File: config.mk
export PLATFORM = ihp-sg13g2
export DESIGN_NAME = booth_seq_ctrl
export DESIGN_NICKNAME = d
export VERILOG_FILES = /design/src/rtl/booth_seq_ctrl.sv
export SDC_FILE = /design/constraint.sdc
export NUM_CORES = 1
export LEC_CHECK = 0
export BUFFER_PORTS_ARGS = -buffer_cell sg13g2_buf_4
export CAP_MARGIN = 0
export CORE_AREA = 25 25 88 91
export CTS_CLUSTER_SIZE = 4
export DETAILED_ROUTE_END_ITERATION = 6
export DIE_AREA = 0 0 113 116
export PLACE_DENSITY_LB_ADDON = 0.2
export SYNTH_ARGS = -nofsm -noshare
export SYNTH_HDL_FRONTEND = slang
export SYNTH_SLANG_ARGS = --single-unit
File: constraint.sdc
create_clock -name clock -period 1.35 [get_ports clock]
set_input_delay 0.135 -clock clock [delete_from_list [all_inputs] [get_ports clock]]
set_output_delay 0.135 -clock clock [all_outputs]
set_load 0.03 [all_outputs]
File: src/rtl/booth_seq_ctrl.sv
// Control sequencer for a radix-2 Booth multiplier: LOAD, then N_BITS EVAL/SHIFT pairs, then DONE.
// Optional abort input enabled by defining BOOTH_SEQ_CTRL_ABORT_EN.
module booth_seq_ctrl #(
  parameter int N_BITS = 4,
  parameter int CNT_W  = 3
) (
  input  logic       clock,
  input  logic       reset,
  input  logic       start,
`ifdef BOOTH_SEQ_CTRL_ABORT_EN
  input  logic       abort,
`endif
  input  logic [1:0] q_pair,
  output logic [1:0] q_ctrl,
  output logic [2:0] a_ctrl,
  output logic       busy,
  output logic       done
);

  typedef enum logic [2:0] {
    S_IDLE  = 3'd0,
    S_LOAD  = 3'd1,
    S_EVAL  = 3'd2,
    S_SHIFT = 3'd3,
    S_DONE  = 3'd4
  } state_t;

  localparam logic [CNT_W-1:0] LAST_CNT = CNT_W'(N_BITS - 1);

  state_t           r_state;
  logic [CNT_W-1:0] r_count;
  logic             w_active;
  logic             w_abort;
  logic             w_last;

  assign w_active = (r_state == S_LOAD) || (r_state == S_EVAL) || (r_state == S_SHIFT);
  assign w_last   = (r_count == LAST_CNT);

`ifdef BOOTH_SEQ_CTRL_ABORT_EN
  assign w_abort = abort && w_active;
`else
  assign w_abort = 1'b0;
`endif

  always_ff @(posedge clock) begin
    if (reset) begin
      r_state <= S_IDLE;
      r_count <= '0;
    end else if (w_abort) begin
      r_state <= S_IDLE;
      r_count <= '0;
    end else begin
      case (r_state)
        S_IDLE: begin
          if (start) r_state <= S_LOAD;
        end
        S_LOAD: begin
          r_count <= '0;
          r_state <= S_EVAL;
        end
        S_EVAL: begin
          r_state <= S_SHIFT;
        end
        S_SHIFT: begin
          if (w_last) begin
            r_state <= S_DONE;
          end else begin
            r_count <= r_count + 1'b1;
            r_state <= S_EVAL;
          end
        end
        S_DONE: begin
          r_state <= S_IDLE;
        end
        default: begin
          r_state <= S_IDLE;
          r_count <= '0;
        end
      endcase
    end
  end

  // Codes are decoded from the registered state; the EVAL op also looks at q_pair,
  // which the datapath holds steady through that cycle.
  always_comb begin
    q_ctrl = 2'b11;
    a_ctrl = 3'b000;
    busy   = 1'b0;
    done   = 1'b0;
    case (r_state)
      S_LOAD: begin
        q_ctrl = 2'b00;
        a_ctrl = 3'b001;
        busy   = 1'b1;
      end
      S_EVAL: begin
        busy = 1'b1;
        case (q_pair)
          2'b01:   a_ctrl = 3'b010;
          2'b10:   a_ctrl = 3'b011;
          default: a_ctrl = 3'b000;
        endcase
      end
      S_SHIFT: begin
        q_ctrl = 2'b10;
        a_ctrl = 3'b100;
        busy   = 1'b1;
      end
      S_DONE: begin
        busy = 1'b1;
        done = 1'b1;
      end
      default: ;
    endcase
    // Nothing may reach the datapath while reset is held or on the cycle an abort lands.
    if (reset || w_abort) begin
      q_ctrl = 2'b11;
      a_ctrl = 3'b000;
    end
    if (reset) begin
      busy = 1'b0;
      done = 1'b0;
    end
  end

endmodule
==> parameters.txt <==
Parameter                              Value

Placed design
  Final Wtd Congestion    0.491
  Count of buffers from port buffering    11
  Hpwl dp    1.13 mm
  # placed instances    63

Floorplanning
  Total number of placement rows    17
  Starting density of the core    16.6%
  Full die area    13,100 um^2
  Die width    113 um
  CORE AREA    4010 um^2
  Number of tapcells    0
  Height of the chip    116 um
  # IOs    12

Layout
  Antenna diodes    0
  P&R area growth vs syn    32.2%
  Final design utilization    21.9%
  Number of filler cells placed in the layout    309
  # nets final    73
  Fraction of final layout cells with drive strength greater than 1    22.7%
  Non-Filler Instances    66

Clock network
  Post-CTS setup buffer count    0
  Max clock buf depth    2
  TritonCTS clock tree    done
  Cell at the root of the clock tree    sg13g2_buf_2
  Num CTS Buffers    3
  Clock sink count    6
  H-tree depth    1
  Hold-fix buffers at CTS    0
  Clock Latency Late Sink    150 ps
  Clock transition at the registers of the reported paths    40 ps
  Quantity of gates resized following cts    0

Global routing
  Via count of the first global-routing pass    357
  Largest net degree at the start of global routing    9
  Initial antenna violation count    0
  Residual overflow from global routing    0
  Wire length of the first global-routing pass    2.25 mm
  Global router's overall resource usage    1.62%

Drt
  Count of TritonRoute iterations in the first routing pass    4
  Residual DRC    0
  Avg WL per Cell    20.2 um
  Wirelength, routed    1.33 mm
  Metal4 wire length    11 um
  Routed wl Metal3    529 um
  Metal2 routed wirelength after detailed routing    791 um
  Via count    333
  Vias per inst    5.05
  Initial DRC count    45
  Post-route ant nets    0

Power and ir drop
  Fraction of power consumed by combinational cells    14.0%
  Switching pwr    0.0784 mW
  Largest vdd supply drop    2.55 mV
  Relative contribution of sequential cells to total power    64.1%
  Areal power density over the cells    453 nW/um^2
  Pleak    195 nW
  Power share of the clock group    21.9%
  Cell internal power dissipation    0.319 mW
  Fraction of power spent switching nets    19.7%

STA
  Setup repair after global routing missed its margin    false
  Transition at the pin with the smallest max-transition slack    147 ps
  Pins over their slew limit    0
  Final hold vios    0
  Post-layout min period    1050 ps
  Final clock skew    1.23 ps
  Rel. slew slack    94.2%
  Accumulated negative setup slack    0 ps
  Final cycle utilization of the critical path    77.7%
  Maximum frequency from static timing analysis    953 MHz
  Final setup violation count    0
  Number of max-fanout violations in the final report    0

Critical path
  Longest individual stage delay on the worst path    220 ps
  Worst Path Max Fanout    8
  Critical Path End Type    output port
  Data arrival time of the critical path    910 ps
  Worst path buffer plus inverter count    2
  Launching element type of the critical path    flip-flop
  Cell Chain, Critical Path    buf_1 -> nor2_1 -> xnor2_1 -> nor2_1 -> buf_4
  Type of the setup path with the least slack    reg2out
  Most frequent cell on the critical path    sg13g2_nor2_1
  Cell type of the slowest stage on the worst timing path    sg13g2_dfrbpq_1
  WP data required    1220 ps
  Kind of cell adding the most delay to the critical path    buffers and inverters

Synth
  Cell count after synthesis    47
  Cell area after technology mapping    664 um^2
  Total of flip-flops plus latches after synthesis    6
  Commonest cells post-synth    7 x sg13g2_nand2_1, 6 x sg13g2_dfrbpq_1, 5 x sg13g2_a21oi_1
  Predominant post-synthesis flop cell    sg13g2_dfrbpq_1
  Library cell occupying the most area in the post-synthesis netlist    sg13g2_dfrbpq_1
  Cell with the most instances after synthesis    sg13g2_nand2_1
  Yosys Warn Count    1
  Sequential-to-total area share from yosys stat    44.3%
  Share of the synthesized area in the top cell type    44.3%
  Number of library cell types mapped by synthesis    19
  Largest cells by area after synthesis    sg13g2_dfrbpq_1 44%, sg13g2_nand2_1 7.7%, sg13g2_a21oi_1 6.8%, sg13g2_nand2b_1 5.5%, sg13g2_nor3_1 5.5%
  Post-Syn Area per Cell    14.1 um^2

Status
  Status    completed

Hold path
  Worst Hold Class    in2reg

Flow run
  Maximum Capacitance Violations    0
-- state kept, by name, summed over array words and instances (netlist names) --
signal	cells
r_state	3
r_count	3
-- cells by family after synthesis --
kind of cell | Yosys count | synth area share (%)
buffers and inverters | 5 | 6.01
other | 1 | 1.09
AOI/OAI and AO/OA | 6 | 8.20
DFF | 6 | 44.3
and+or+nand+nor | 28 | 38.3
xor gates and xnor gates | 1 | 2.19
-- worst register-to-register path: cells and delay by family, from the launching register on --
kind | cells | stage delay, ps
AO/OA/AOI/OAI | 1 | 120
buffers and inverters | 1 | 130
flip-flops | 1 | 220
AND/OR/NAND/NOR | 2 | 200
-- power by group through the flow --
stage               Clock [mW]  Sequential, mW  Combinational (mW)
floorplan                    0           0.255              0.0373
global placement             0           0.258              0.0567
detailed placement           0           0.258              0.0569
CTS                     0.0913           0.255              0.0570
global route             0.101           0.255              0.0625
finish                  0.0870           0.255              0.0559
-- worst paths after layout --
check | slack, ps | cells past startpoint | endpoint | from
max | 300 | 5 | busy | r_state[0]$_SDFFE_PP0P_
min | 140 | 2 | r_state[0]$_SDFFE_PP0P_ | reset
max reg2reg | 550 | 4 | r_count[0]$_SDFFE_PP0P_ | r_state[1]$_SDFFE_PP0P_
min reg2reg | 290 | 2 | r_count[2]$_SDFFE_PP0P_ | r_count[2]$_SDFFE_PP0P_
-- placed cells by master (no fill, tap or decap) --
cell type,netlist,routed
sg13g2_buf_4,1,11
sg13g2_nand2_1,7,7
sg13g2_dfrbpq_1,6,6
sg13g2_tiehi,1,6
sg13g2_a21oi_1,5,5
sg13g2_nand2b_1,4,4
sg13g2_nor2_1,4,4
sg13g2_nor3_1,4,4
sg13g2_inv_1,3,3
sg13g2_nor4_1,3,3
sg13g2_buf_2,1,3
sg13g2_buf_1,0,2
sg13g2_nor2_2,1,1
sg13g2_nand3b_1,1,1
sg13g2_or2_1,1,1
sg13g2_o21ai_1,1,1
sg13g2_and2_1,1,1
sg13g2_xnor2_1,1,1
sg13g2_and3_1,1,1
sg13g2_and4_1,1,1
-- area by class of cell --
type	instances	area (um^2)	share of cell area [%]
Multi-Input combinational cell	35	323	36.8
Sequential cell	6	294	33.5
Timing Repair Buffer	13	174	19.8
Inverter	3	16.3	1.86
Tie cell	6	43.5	4.96
Clock buffer	3	27.2	3.10
-- per-stage QoR --
stage	setup WS, ps	area [um^2]	power, mW	hold slack, ps
floorplan	470	700	0.293	195
global placement	482	851	0.314	282
detailed placement	455	851	0.315	279
CTS	279	878	0.403	140
global route	164	878	0.419	136
finish	301	878	0.398	142
-- layer usage --
metal / vias to the layer above / GRT usage, % / share of wire, %
Metal3: 3 / 2.16 / 40
Metal4: 0 / 0 / 0.83
Metal5: - / 0 / 0
Metal2: 135 / 4.57 / 59
Metal1: 195 / - / -
No activity file was read; power rests on OpenSTA's default activity.
